File: src/rtl/branch_exec_unit.sv
// Branch execution unit: decodes b/bc/bclr/bcctr, evaluates BO/BI conditions
// and owns LR, CTR and CR; each accepted instruction resolves one cycle later.
module branch_exec_unit #(
  parameter int addressWidth = 64,
  parameter int immWidth = 24,
  parameter logic [addressWidth-1:0] resetVector = '0,
  parameter int opcodeWidth = 6,
  parameter int xOpCodeWidth = 10
) (
  input  logic                    clock_i,
  input  logic                    reset_i,
  input  logic                    stall_i,
  input  logic                    valid_i,
  input  logic                    is64Bit_i,
  input  logic [opcodeWidth-1:0]  opCode_i,
  input  logic [xOpCodeWidth-1:0] xOpCode_i,
  input  logic [immWidth-1:0]     imm_i,
  input  logic [4:0]              bo_i,
  input  logic [4:0]              bi_i,
  input  logic                    aa_i,
  input  logic                    lk_i,
  input  logic [addressWidth-1:0] instructionAddress_i,
  input  logic                    crWrite_i,
  input  logic [31:0]             crData_i,
  input  logic                    lrWrite_i,
  input  logic                    ctrWrite_i,
  input  logic [addressWidth-1:0] sprData_i,
  output logic                    valid_o,
  output logic                    isBranching_o,
  output logic [addressWidth-1:0] PC_o,
  output logic [addressWidth-1:0] lr_o,
  output logic [addressWidth-1:0] ctr_o
);

  localparam logic [opcodeWidth-1:0]  OpB     = opcodeWidth'(18);
  localparam logic [opcodeWidth-1:0]  OpBc    = opcodeWidth'(16);
  localparam logic [opcodeWidth-1:0]  OpXl    = opcodeWidth'(19);
  localparam logic [xOpCodeWidth-1:0] XopBclr = xOpCodeWidth'(16);
  localparam logic [xOpCodeWidth-1:0] XopBctr = xOpCodeWidth'(528);

  // In 32-bit mode only the low word of an address is architecturally live.
  function automatic logic [addressWidth-1:0] mode_mask(
    input logic [addressWidth-1:0] value,
    input logic                    mode64
  );
    logic [addressWidth-1:0] keep;
    keep = mode64 ? '1 : addressWidth'(64'hFFFF_FFFF);
    return value & keep;
  endfunction

  logic                           is_b, is_bc, is_bclr, is_bcctr, is_branch;
  logic signed [addressWidth-1:0] disp_li, disp_bd, disp;
  logic [addressWidth-1:0]        cia_plus4, raw_target, target, ctr_dec, lr_link;
  logic                           ctr_dec_en, ctr_nz, ctr_ok, cr_bit, cond_ok, taken;

  logic [addressWidth-1:0] pc_p1, lr_q, ctr_q;
  logic [31:0]             cr_q;
  logic                    vld_p1, br_p1;

  // Stage 0: decode, condition evaluation and target formation.
  always_comb begin
    is_b      = (opCode_i == OpB);
    is_bc     = (opCode_i == OpBc);
    is_bclr   = (opCode_i == OpXl) && (xOpCode_i == XopBclr);
    is_bcctr  = (opCode_i == OpXl) && (xOpCode_i == XopBctr);
    is_branch = is_b | is_bc | is_bclr | is_bcctr;

    disp_li = {{(addressWidth-immWidth-2){imm_i[immWidth-1]}}, imm_i, 2'b00};
    disp_bd = {{(addressWidth-16){imm_i[13]}}, imm_i[13:0], 2'b00};
    disp    = is_b ? disp_li : disp_bd;

    cia_plus4 = instructionAddress_i + addressWidth'(4);
    lr_link   = mode_mask(cia_plus4, is64Bit_i);

    raw_target = aa_i ? disp : instructionAddress_i + disp;
    if (is_bclr)  raw_target = lr_q & ~addressWidth'(3);
    if (is_bcctr) raw_target = ctr_q & ~addressWidth'(3);
    target = mode_mask(raw_target, is64Bit_i);

    // bo_i[4] is BO0 (MSB first), so BO1/BO2/BO3 map to bo_i[3]/[2]/[1].
    ctr_dec    = ctr_q - addressWidth'(1);
    ctr_dec_en = (is_bc | is_bclr) & ~bo_i[2];
    ctr_nz     = is64Bit_i ? (|ctr_dec) : (|ctr_dec[31:0]);
    ctr_ok     = is_bcctr | bo_i[2] | (ctr_nz ^ bo_i[1]);
    cr_bit     = cr_q[5'd31 - bi_i];
    cond_ok    = bo_i[4] | (cr_bit == bo_i[3]);
    taken      = is_b | ((is_bc | is_bclr | is_bcctr) & ctr_ok & cond_ok);
  end

  // Stage 1: registered result and architectural state update.
  always_ff @(posedge clock_i or negedge reset_i) begin
    if (!reset_i) begin
      vld_p1 <= 1'b0;
      br_p1  <= 1'b0;
      pc_p1  <= resetVector;
      lr_q   <= '0;
      ctr_q  <= '0;
      cr_q   <= '0;
    end else if (stall_i) begin
      vld_p1 <= 1'b0;
      br_p1  <= 1'b0;
    end else begin
      vld_p1 <= valid_i;
      br_p1  <= valid_i & taken;
      if (valid_i) pc_p1 <= taken ? target : cia_plus4;
      if (crWrite_i) cr_q <= crData_i;
      if (valid_i && is_branch && lk_i) lr_q <= lr_link;
      else if (lrWrite_i)               lr_q <= sprData_i;
      if (valid_i && ctr_dec_en) ctr_q <= ctr_dec;
      else if (ctrWrite_i)       ctr_q <= sprData_i;
    end
  end

  assign valid_o       = vld_p1;
  assign isBranching_o = br_p1;
  assign PC_o          = pc_p1;
  assign lr_o          = lr_q;
  assign ctr_o         = ctr_q;

endmodule

File: config.mk
export PLATFORM = ihp-sg13g2
export DESIGN_NAME = branch_exec_unit
export DESIGN_NICKNAME = d
export VERILOG_FILES = /design/src/rtl/branch_exec_unit.sv
export SDC_FILE = /design/constraint.sdc
export NUM_CORES = 1
export LEC_CHECK = 0
export ABC_AREA = 1
export BUFFER_PORTS_ARGS = -buffer_cell sg13g2_buf_2
export CELL_PAD_IN_SITES_DETAIL_PLACEMENT = 1
export CELL_PAD_IN_SITES_GLOBAL_PLACEMENT = 2
export CORE_MARGIN = 20
export CORE_UTILIZATION = 34
export CTS_CLUSTER_SIZE = 4
export DETAILED_ROUTE_END_ITERATION = 10
export PLACE_DENSITY_LB_ADDON = 0.1
export SLEW_MARGIN = 20
export SYNTH_ARGS = -nofsm -noshare
export SYNTH_HDL_FRONTEND = slang
export SYNTH_SLANG_ARGS = --single-unit
File: constraint.sdc
create_clock -name clock_i -period 4.45 [get_ports clock_i]
set_input_delay 0.445 -clock clock_i [delete_from_list [all_inputs] [get_ports clock_i]]
set_output_delay 0.445 -clock clock_i [all_outputs]
set_load 0.05 [all_outputs]
==> impl_metrics.py, run 1 <==
metrics = {
    "placed_design": {
        "dp_cells": 3204,
        "portBuffers": 412,
        "gp_congestion": 0.549,
        "hpwl_mm": 100,
        "place_area_mm2": 0.0366,
        "pre_cts_ws_ns": -0.166,
    },
    "sta": {
        "worstMarginPinSlew_ns": 0.580,
        "skew_ns": 0.0169,
        "fin_crit_ns": 4.30,
        "hold_viol_final": 0,
        "fin_ws_ns": 0.147,
        "setup_viol": 0,
        "slew_violations": 0,
        "fin_crit_sh_pct": 96.7,
        "max_freq_mhz": 232,
        "grt_setup_unrepaired": "yes",
        "slew_headroom_pct": 76.9,
        "drv_fanout": 1,
    },
    "layout": {
        "drive_gt1_share_pct": 19.0,
        "antennaDiodeCount": 0,
        "fin_nets": 3543,
        "final_util_pct": 44.3,
        "final_area_mm2": 0.0412,
        "instances_no_fill": 3329,
        "area_growth_syn_to_layout_pct": 27.9,
    },
    "synth": {
        "yosys_warnings": 1,
        "synth_top_cell_by_area": "dfrbpq_1",
        "syn_inst": 2687,
        "seq_area_frac_synth_pct": 34.3,
        "synth.distinct_cells": 34,
        "yosys.area.top_type_share_pct": 34.3,
        "syn_area_per_cell_um2": 12.0,
        "syn-num-nets": 2907,
        "ys_top_cells_by_area": "dfrbpq_1 (34%), a21oi_1 (9.5%), nand2_1 (9.2%)",
        "synth_area_mm2": 0.0322,
        "synth-seq-cells": 226,
    },
    "setup_path": {
        "reg2regPathDepth": 41,
        "cp-end-kind": "flip-flop",
        "slowest_stage": "nor3_2",
        "worstReg2RegEnd": "PC_o[53]",
        "crit_family": "simple AND/OR/NAND/NOR gates",
        "path_max_fanout": 8,
        "critPathRequiredTime_ns": 4.65,
        "crit_top_cell": "nand2_2",
        "worst-path-buf-inv": 7,
        "rrSetupSlack_ns": 0.15,
        "critPathArrivalTime_ns": 4.50,
        "worst_r2r_startpoint": "ctr_o[1]",
        "crit_type": "reg2reg",
        "max_stage_delay_ns": 0.18,
        "crit_path_start_kind": "flip-flop",
    },
    "clocking": {
        "cts-root-buf": "buf_16",
        "clkTransAtPathRegs_ns": 0.02,
        "cts.htree.levels": 4,
        "cts_tree": "built",
        "clkSinkCount": 226,
        "clockBufferDepth": 3,
        "clk_latency_ns": 0.33,
        "cts_inserted_buffers": 74,
    },
    "global_route": {
        "antenna_found_initial": 0,
        "grt_first_pass_wirelength_mm": 170,
        "grt_use_total_pct": 12.4,
        "grt_overflow_total": 0,
        "grt_pass1_vias": 21400,
        "grt_max_degree": 17,
    },
    "min_path": {
        "hold_class": "reg2reg",
        "hold-path-cell-count": 2,
        "hold_path_end": "PC_o[25]",
        "worstHoldStart": "PC_o[25]",
    },
    "pwr": {
        "ir_worst_vdd_uv": 7120,
        "p_leak_nw": 3160,
        "powerDensity_mw_per_mm2": 201,
    },
    "status": {
        "violations": "fanout limit",
        "status": "finished with violations",
    },
    "drt": {
        "wirelength_mm": 119,
        "via_count": 20800,
        "drt_iter0_markers": 1174,
        "ant_nets": 0,
        "vias_per_cell": 6.24,
        "drc": 0,
        "dr.pass1.iters": 4,
        "wl_per_cell_um": 35.8,
    },
    "floorplanning": {
        "ios": 414,
        "core-area_mm2": 0.0930,
        "die_w_um": 348,
        "dieArea_mm2": 0.121,
        "num_tap_cells": 0,
        "initial_utilization_pct": 34.7,
        "die_h_um": 348,
        "num_rows": 80,
    },
    "job": {
        "drv_cap": 0,
    },
}
[per-layer routing]
layer | up-vias | share of wire, % | wire [um] | track usage, %
Metal2 | 9984 | 52 | 61400 | 29.9
Metal4 | 2 | 2.7 | 3260 | 0.0313
Metal1 | 10300 | - | - | -
Metal3 | 465 | 46 | 54400 | 20.6
Metal5 | - | 0.011 | 13 | 0
[worst max-delay path by stage]
| stage | from | to | slack [ns] | depth (start not counted) |
|---|---|---|---|---|
| global placement | instructionAddress_i[4] | PC_o[63] | -0.14 | 38 |
| detailed placement | instructionAddress_i[4] | PC_o[63] | -0.17 | 38 |
| global route | ctr_o[1] | PC_o[22] | -0.24 | 42 |
| CTS | ctr_o[3] | PC_o[9] | 0.01 | 42 |
| finish | ctr_o[1] | PC_o[53] | 0.15 | 41 |
| floorplan | instructionAddress_i[3] | PC_o[63] | 0.36 | 39 |
[cells in the mapped netlist]
cell type	number
inv_1	373
and3_1	3
a21oi_1	336
a22oi_1	112
buf_4	10
dfrbpq_1	226
nand3_1	120
buf_2	4
and2_1	13
nor2_2	12
nand2_2	18
nor3_1	30
nor3_2	14
nor4_1	14
mux2_1	32
a21oi_2	1
nor2b_2	3
a221oi_1	2
nor2b_1	14
xor2_1	4
nand2_1	407
or2_1	2
nand3b_1	8
buf_1	162
a21o_1	20
xnor2_1	109
o21ai_1	323
inv_2	1
nand4_1	22
nand2b_2	1
buf_8	8
nor4_2	2
nand2b_1	41
nor2_1	240
[cells by family (layout without fill, tap and decap cells)]
kind of cell | Yosys count | after routing | share of synthesized area [%]
compound gates | 794 | 794 | 23.2
xor+xnor | 113 | 113 | 5.09
buf+inv | 558 | 1200 | 11.1
flops | 226 | 226 | 34.3
mux | 32 | 32 | 1.80
simple gates | 964 | 964 | 24.4
[timing repair]
item	4_1_cts	5_1_grt
endpoints found under the setup margin	60	75
resized for setup	1	95
endpoints found under the hold margin	0	0
setup buffers	7	37
hold buffers	0	0
pin swaps	5	46
[flip-flops by register name, summed over array words and instances (netlist names)]
signal and cells:
ctr_o 64, isBranching_o 1, cr_q 32, lr_o 64, PC_o 64, valid_o 1
[cell usage in the layout, fill, tap and decap left out, types with 10 or more instances in the layout]
cell type    n
buf_2      426
nand2_1    390
inv_1      373
o21ai_1    323
a21oi_1    321
buf_1      297
nor2_1     230
dfrbpq_1   225
nand3_1    120
a22oi_1    112
xnor2_1    109
buf_16      87
nand2b_1    41
nand2_2     35
mux2_1      32
nor3_1      23
nor2_2      22
nand4_1     22
nor3_2      21
a21o_1      20
a21oi_2     16
nor4_1      13
nor2b_1     13
and2_1      13
buf_8       10
[through the flow]
step | TNS, ns | power [W] | hold WS (ns)
6_report | 0 | 0.00831 | 0.289
5_1_grt | -10.98 | 0.00857 | 0.231
4_1_cts | 0 | 0.00830 | 0.225
3_5_place_dp | -5.00 | 0.00469 | 0.284
3_3_place_gp | -0.589 | 0.00467 | 0.279
2_1_floorplan | 0 | 0.00409 | 0.269
[layout make-up]
| type | instances | area [um^2] |
|---|---|---|
| Fill cell | 6963 | 51800 |
| Multi-Input combinational cell | 1903 | 17800 |
| Sequential cell | 226 | 11100 |
| Timing Repair Buffer | 744 | 6600 |
| Clock buffer | 81 | 3670 |
| Inverter | 374 | 2040 |
| Clock inverter | 1 | 7.26 |
[tightest hold or removal path, cell delays in order, from the launching register on]
cell and delay (ns):
dfrbpq_1 0.17, nand2_1 0.04, o21ai_1 0.04
[report_power, final]
group	internal [W]	total, W	switching, W
clock network	0.00263	0.00361	0.000970
logic	0.000458	0.00152	0.00106
registers	0.00303	0.00318	0.000153
No activity file was read; power rests on OpenSTA's default activity.
==> run 2: changes to the inputs <==
--- a/config.mk
+++ b/config.mk
@@ -13,7 +13,7 @@
 export CORE_UTILIZATION = 34
 export CTS_CLUSTER_SIZE = 4
 export DETAILED_ROUTE_END_ITERATION = 10
-export PLACE_DENSITY_LB_ADDON = 0.1
+export PLACE_DENSITY = 0.84
 export SLEW_MARGIN = 20
 export SYNTH_ARGS = -nofsm -noshare
 export SYNTH_HDL_FRONTEND = slang
==> impl_metrics.py, run 2 (same netlist as run 1, synthesis figures left out) <==
metrics = {
    "setup_path": {
        "cp-startpoint": "ctr_o[1]",
        "max_stage_delay_ns": 0.20,
        "cp-end-kind": "flip-flop",
        "critPathArrivalTime_ns": 4.49,
        "crit_type": "reg2reg",
        "rrSetupSlack_ns": 0.15,
        "reg2regPathDepth": 40,
        "critPathRequiredTime_ns": 4.64,
        "crit_path_start_kind": "flip-flop",
        "path_max_fanout": 7,
        "slowest_stage": "nand4_1",
        "worst_r2r_startpoint": "ctr_o[1]",
        "crit_top_cell": "nand2_2",
    },
    "global_route": {
        "grt_first_pass_wirelength_mm": 171,
        "grt_overflow_total": 0,
        "antenna_found_initial": 0,
        "grt_use_total_pct": 12.4,
        "grt_pass1_vias": 21700,
        "grt_max_degree": 17,
    },
    "drt": {
        "wl_per_cell_um": 35.6,
        "vias_per_cell": 6.31,
        "drt_iter0_markers": 1224,
        "wirelength_mm": 120,
        "dr.pass1.iters": 5,
        "drc": 0,
        "ant_nets": 0,
        "via_count": 21300,
    },
    "floorplanning": {
        "ios": 414,
        "core-area_mm2": 0.0930,
        "dieArea_mm2": 0.121,
        "initial_utilization_pct": 34.7,
        "die_h_um": 348,
        "num_rows": 80,
        "num_tap_cells": 0,
        "die_w_um": 348,
    },
    "pwr": {
        "p_comb_share_pct": 18.5,
        "powerDensity_mw_per_mm2": 200,
        "seq_power_share_pct": 38.2,
        "p_leak_nw": 3120,
        "ir_worst_vdd_uv": 4730,
        "power.share.clock_pct": 43.3,
        "switchingPower_w": 0.00220,
        "power_w": 0.00833,
        "p_int_w": 0.00613,
        "swShare_pct": 26.4,
    },
    "min_path": {
        "hold_class": "reg2reg",
        "worstHoldStart": "PC_o[39]",
        "hold-path-cell-count": 2,
    },
    "clocking": {
        "cts_tree": "built",
        "clkTransAtPathRegs_ns": 0.02,
        "cts-root-buf": "buf_16",
        "cts.htree.levels": 4,
        "clk_latency_ns": 0.32,
        "clkSinkCount": 226,
        "clockBufferDepth": 3,
        "cts_hold_buf": 0,
        "cts_inserted_buffers": 74,
    },
    "placed_design": {
        "pre_cts_ws_ns": -0.213,
        "hpwl_mm": 98.8,
        "portBuffers": 412,
        "gp_congestion": 0.574,
        "dp_cells": 3237,
    },
    "sta": {
        "setup_viol": 0,
        "slew_violations": 0,
        "max_freq_mhz": 233,
        "drv_fanout": 1,
        "fin_crit_sh_pct": 96.6,
        "worstMarginPinSlew_ns": 0.625,
        "fin_crit_ns": 4.30,
        "skew_ns": 0.00817,
        "holdWs_ns": 0.292,
        "grt_setup_unrepaired": "yes",
        "fin_ws_ns": 0.150,
        "slew_headroom_pct": 75.1,
        "hold_viol_final": 0,
    },
    "layout": {
        "multi_input_area_mm2": 0.0178,
        "drive_gt1_share_pct": 18.9,
        "regArea_mm2": 0.0111,
        "final_util_pct": 44.7,
        "instances_no_fill": 3375,
        "antennaDiodeCount": 0,
        "fin_nets": 3589,
        "num-fill-cells": 7028,
        "mostFrequentLayoutCells": "buf_2 (430), nand2_1 (389), inv_1 (373), buf_1 (337), o21ai_1 (323)",
        "area_growth_syn_to_layout_pct": 29.1,
        "mostFrequentLayoutCell": "buf_2",
    },
    "job": {
        "drv_cap": 0,
    },
    "status": {
        "status": "finished with violations",
        "violations": "fanout limit",
    },
}
run 2: cell count changes in the layout (fill, tap and decap cells not counted), moves of 3 or more:
cell	before	now
buf_1	297	337
buf_8	10	15
buf_4	5	2
buf_2	426	430
run 2: per-layer routing:
layer	share of wire, %	wire length [um]	vias to the layer above	global-route usage [%]
Metal4	4.6	5500	16	0.772
Metal2	51	61300	10300	29.9
Metal5	0.11	127	-	0
Metal3	44	53300	651	20.0
Metal1	-	-	10400	-
run 2: stage by stage:
step | instance area, um^2 | setup TNS (ns)
after detailed placement | 36900 | -7.43
after global placement | 36900 | -0.529
after CTS | 40600 | 0
after global routing | 41600 | -8.08
after floorplan | 32200 | 0
final | 41600 | 0
run 2: final timing paths:
path / endpoint
hold / removal: PC_o[39]
setup reg to reg: PC_o[63]
setup / recovery: PC_o[63]
min in group asynchronous: cr_q[4]
max in group asynchronous: PC_o[43]
hold reg to reg: PC_o[39]
run 2: power groups by stage:
stage,Combinational [W],Clock (W),Sequential [W]
floorplan,0.000594,0,0.00349
global placement,0.00148,0,0.00319
detailed placement,0.00151,0,0.00319
CTS,0.00152,0.00360,0.00318
global route,0.00167,0.00371,0.00320
finish,0.00154,0.00361,0.00318
run 2: critical path: cells and delay by family (launching register included):
kind | cells | cell delay [ns]
buffers and inverters | 5 | 0.59
AND/OR/NAND/NOR | 34 | 3.31
flip-flops | 1 | 0.18
AO/OA/AOI/OAI | 1 | 0.10
run 2: timing repair:
item,CTS,global route
setup buffers,4,54
resized for setup,1,104
pin swaps,4,51
endpoints found under the setup margin,64,74
run 2: layout make-up:
cell class                 count  share of cell area (%)
multi-input combinational   1903                    42.8
sequential                   226                    26.6
timing repair buffer         790                    16.8
clock buffer                  81                    8.83
inverter                     374                    4.90
clock inverter                 1                  0.0174
==> run 3: changes to the inputs <==
--- a/config.mk
+++ b/config.mk
@@ -11,6 +11,7 @@
 export CELL_PAD_IN_SITES_GLOBAL_PLACEMENT = 2
 export CORE_MARGIN = 20
 export CORE_UTILIZATION = 34
+export CTS_BUF_LIST = sg13g2_buf_4
 export CTS_CLUSTER_SIZE = 4
 export DETAILED_ROUTE_END_ITERATION = 10
 export PLACE_DENSITY = 0.84
==> impl_metrics.py, run 3 (same netlist as run 1, synthesis figures left out) <==
metrics = {
    "pwr": {
        "switchingPower_w": 0.00183,
        "ir_worst_vdd_uv": 4680,
        "p_int_w": 0.00415,
        "p_leak_nw": 3190,
        "swShare_pct": 30.6,
        "power.share.clock_pct": 21.4,
        "p_comb_share_pct": 25.7,
        "powerDensity_mw_per_mm2": 153,
        "seq_power_share_pct": 52.9,
    },
    "sta": {
        "hold_viol_final": 0,
        "skew_ns": 0.0439,
        "grt_setup_unrepaired": "yes",
        "fin_crit_ns": 4.34,
        "worstMarginPinSlew_ns": 0.635,
        "fin_ws_ns": 0.113,
        "fin_crit_sh_pct": 97.5,
        "drv_fanout": 1,
        "max_freq_mhz": 231,
        "setup_viol": 0,
        "slew_headroom_pct": 74.7,
        "slew_violations": 0,
    },
    "drt": {
        "wl_per_cell_um": 35.1,
        "wirelength_mm": 118,
        "via_count": 21000,
        "vias_per_cell": 6.24,
        "dr.pass1.iters": 4,
        "ant_nets": 0,
        "drt_iter0_markers": 1302,
        "drc": 0,
    },
    "job": {
        "drv_cap": 0,
    },
    "global_route": {
        "grt_max_degree": 17,
        "grt_pass1_vias": 21500,
        "grt_overflow_total": 0,
        "grt_use_total_pct": 12.2,
        "antenna_found_initial": 0,
        "grt_first_pass_wirelength_mm": 168,
    },
    "status": {
        "status": "finished with violations",
        "violations": "fanout limit",
    },
    "placed_design": {
        "pre_cts_ws_ns": -0.213,
        "place_area_mm2": 0.0369,
        "dp_cells": 3237,
        "hpwl_mm": 98.8,
        "portBuffers": 412,
        "gp_congestion": 0.574,
    },
    "clocking": {
        "cts-root-buf": "buf_4",
        "clkSinkCount": 226,
        "clk_latency_ns": 0.49,
        "cts_tree": "built",
        "cts_inserted_buffers": 74,
        "clockBufferDepth": 3,
        "cts_hold_buf": 0,
        "cts.htree.levels": 4,
        "clkTransAtPathRegs_ns": 0.04,
    },
    "layout": {
        "area_growth_syn_to_layout_pct": 21.7,
        "mostFrequentLayoutCell": "buf_2",
        "mostFrequentLayoutCells": "buf_2 (427), nand2_1 (393), inv_1 (375), buf_1 (332), o21ai_1 (323)",
        "drive_gt1_share_pct": 19.1,
        "final_area_mm2": 0.0392,
        "antennaDiodeCount": 0,
        "instances_no_fill": 3371,
        "fin_nets": 3584,
        "num-fill-cells": 7219,
        "final_util_pct": 42.2,
    },
    "floorplanning": {
        "num_rows": 80,
        "ios": 414,
        "initial_utilization_pct": 34.7,
        "num_tap_cells": 0,
        "die_w_um": 348,
        "core-area_mm2": 0.0930,
        "dieArea_mm2": 0.121,
        "die_h_um": 348,
    },
    "setup_path": {
        "path_max_fanout": 7,
        "crit_top_cell": "nand2_2",
        "critPathArrivalTime_ns": 4.66,
        "cp-end-kind": "flip-flop",
        "critPathRequiredTime_ns": 4.78,
        "slowest_stage": "nand4_1",
        "crit_path_start_kind": "flip-flop",
        "crit_type": "reg2reg",
        "max_stage_delay_ns": 0.20,
    },
    "min_path": {
        "hold_class": "in2reg",
    },
}
[run 3: changes by cell type in the layout (fill, tap and decap cells not counted), moves of 3 or more]
| cell | delta |
|---|---|
| a21oi_2 | +11 |
| nand2_1 | +4 |
| buf_2 | -3 |
| nand2_2 | -4 |
| buf_1 | -5 |
| buf_4 | +81 |
| buf_16 | -78 |
| a21oi_1 | -11 |
[run 3: through the flow]
step	power [W]	setup TNS (ns)	hold WS, ns
after floorplan	0.00409	0	0.269
after global placement	0.00466	-0.529	0.280
after detailed placement	0.00470	-7.43	0.285
after CTS	0.00595	0	0.124
after global routing	0.00623	-11.19	0.0920
final	0.00599	0	0.169
[run 3: what timing repair did]
item | in CTS | in global routing
setup buffers | 5 | 47
resized for setup | 1 | 118
pin swaps | 4 | 50
setup endpoints to repair | 65 | 71
hold endpoints to repair | 0 | 0
[run 3: power by group through the flow]
stage	clock network [W]	registers [W]	logic, W
after floorplan	0	0.00349	0.000594
after global placement	0	0.00319	0.00148
after detailed placement	0	0.00319	0.00151
after CTS	0.00127	0.00317	0.00151
after global routing	0.00138	0.00319	0.00166
final	0.00128	0.00317	0.00154
[run 3: worst paths after layout]
check                      cells past startpoint  slack [ns]         from  endpoint
setup / recovery                              41        0.11     ctr_o[1]   PC_o[3]
hold / removal                                 2        0.17  crData_i[5]   cr_q[5]
setup reg to reg                              41        0.11     ctr_o[1]   PC_o[3]
hold reg to reg                                2        0.29     cr_q[21]  cr_q[21]
max in group asynchronous                      6        2.95      reset_i  lr_o[40]
min in group asynchronous                      1        0.26      reset_i   cr_q[4]
[run 3: layout make-up]
class	instances	area [um^2]	area share, %
Multi-Input combinational cell	1903	17900	45.5
Sequential cell	226	11100	28.2
Timing Repair Buffer	785	7070	18.0
Clock inverter	2	10.9	0.0277
Clock buffer	81	1180	3.00
Inverter	374	2040	5.20
[run 3: metal layers]
layer	track usage, %	wire (um)	part of all wire, %
Metal4	0.803	5500	4.6
Metal2	29.3	60200	51
Metal5	0	25	0.021
Metal3	19.8	52700	44
[run 3: worst max-delay path: cells and delay by family, from the launching register on]
family / cells / cell delay [ns]
AOI/OAI and AO/OA: 1 / 0.04
DFF: 1 / 0.19
and+or+nand+nor: 34 / 3.30
buffers and inverters: 6 / 0.67
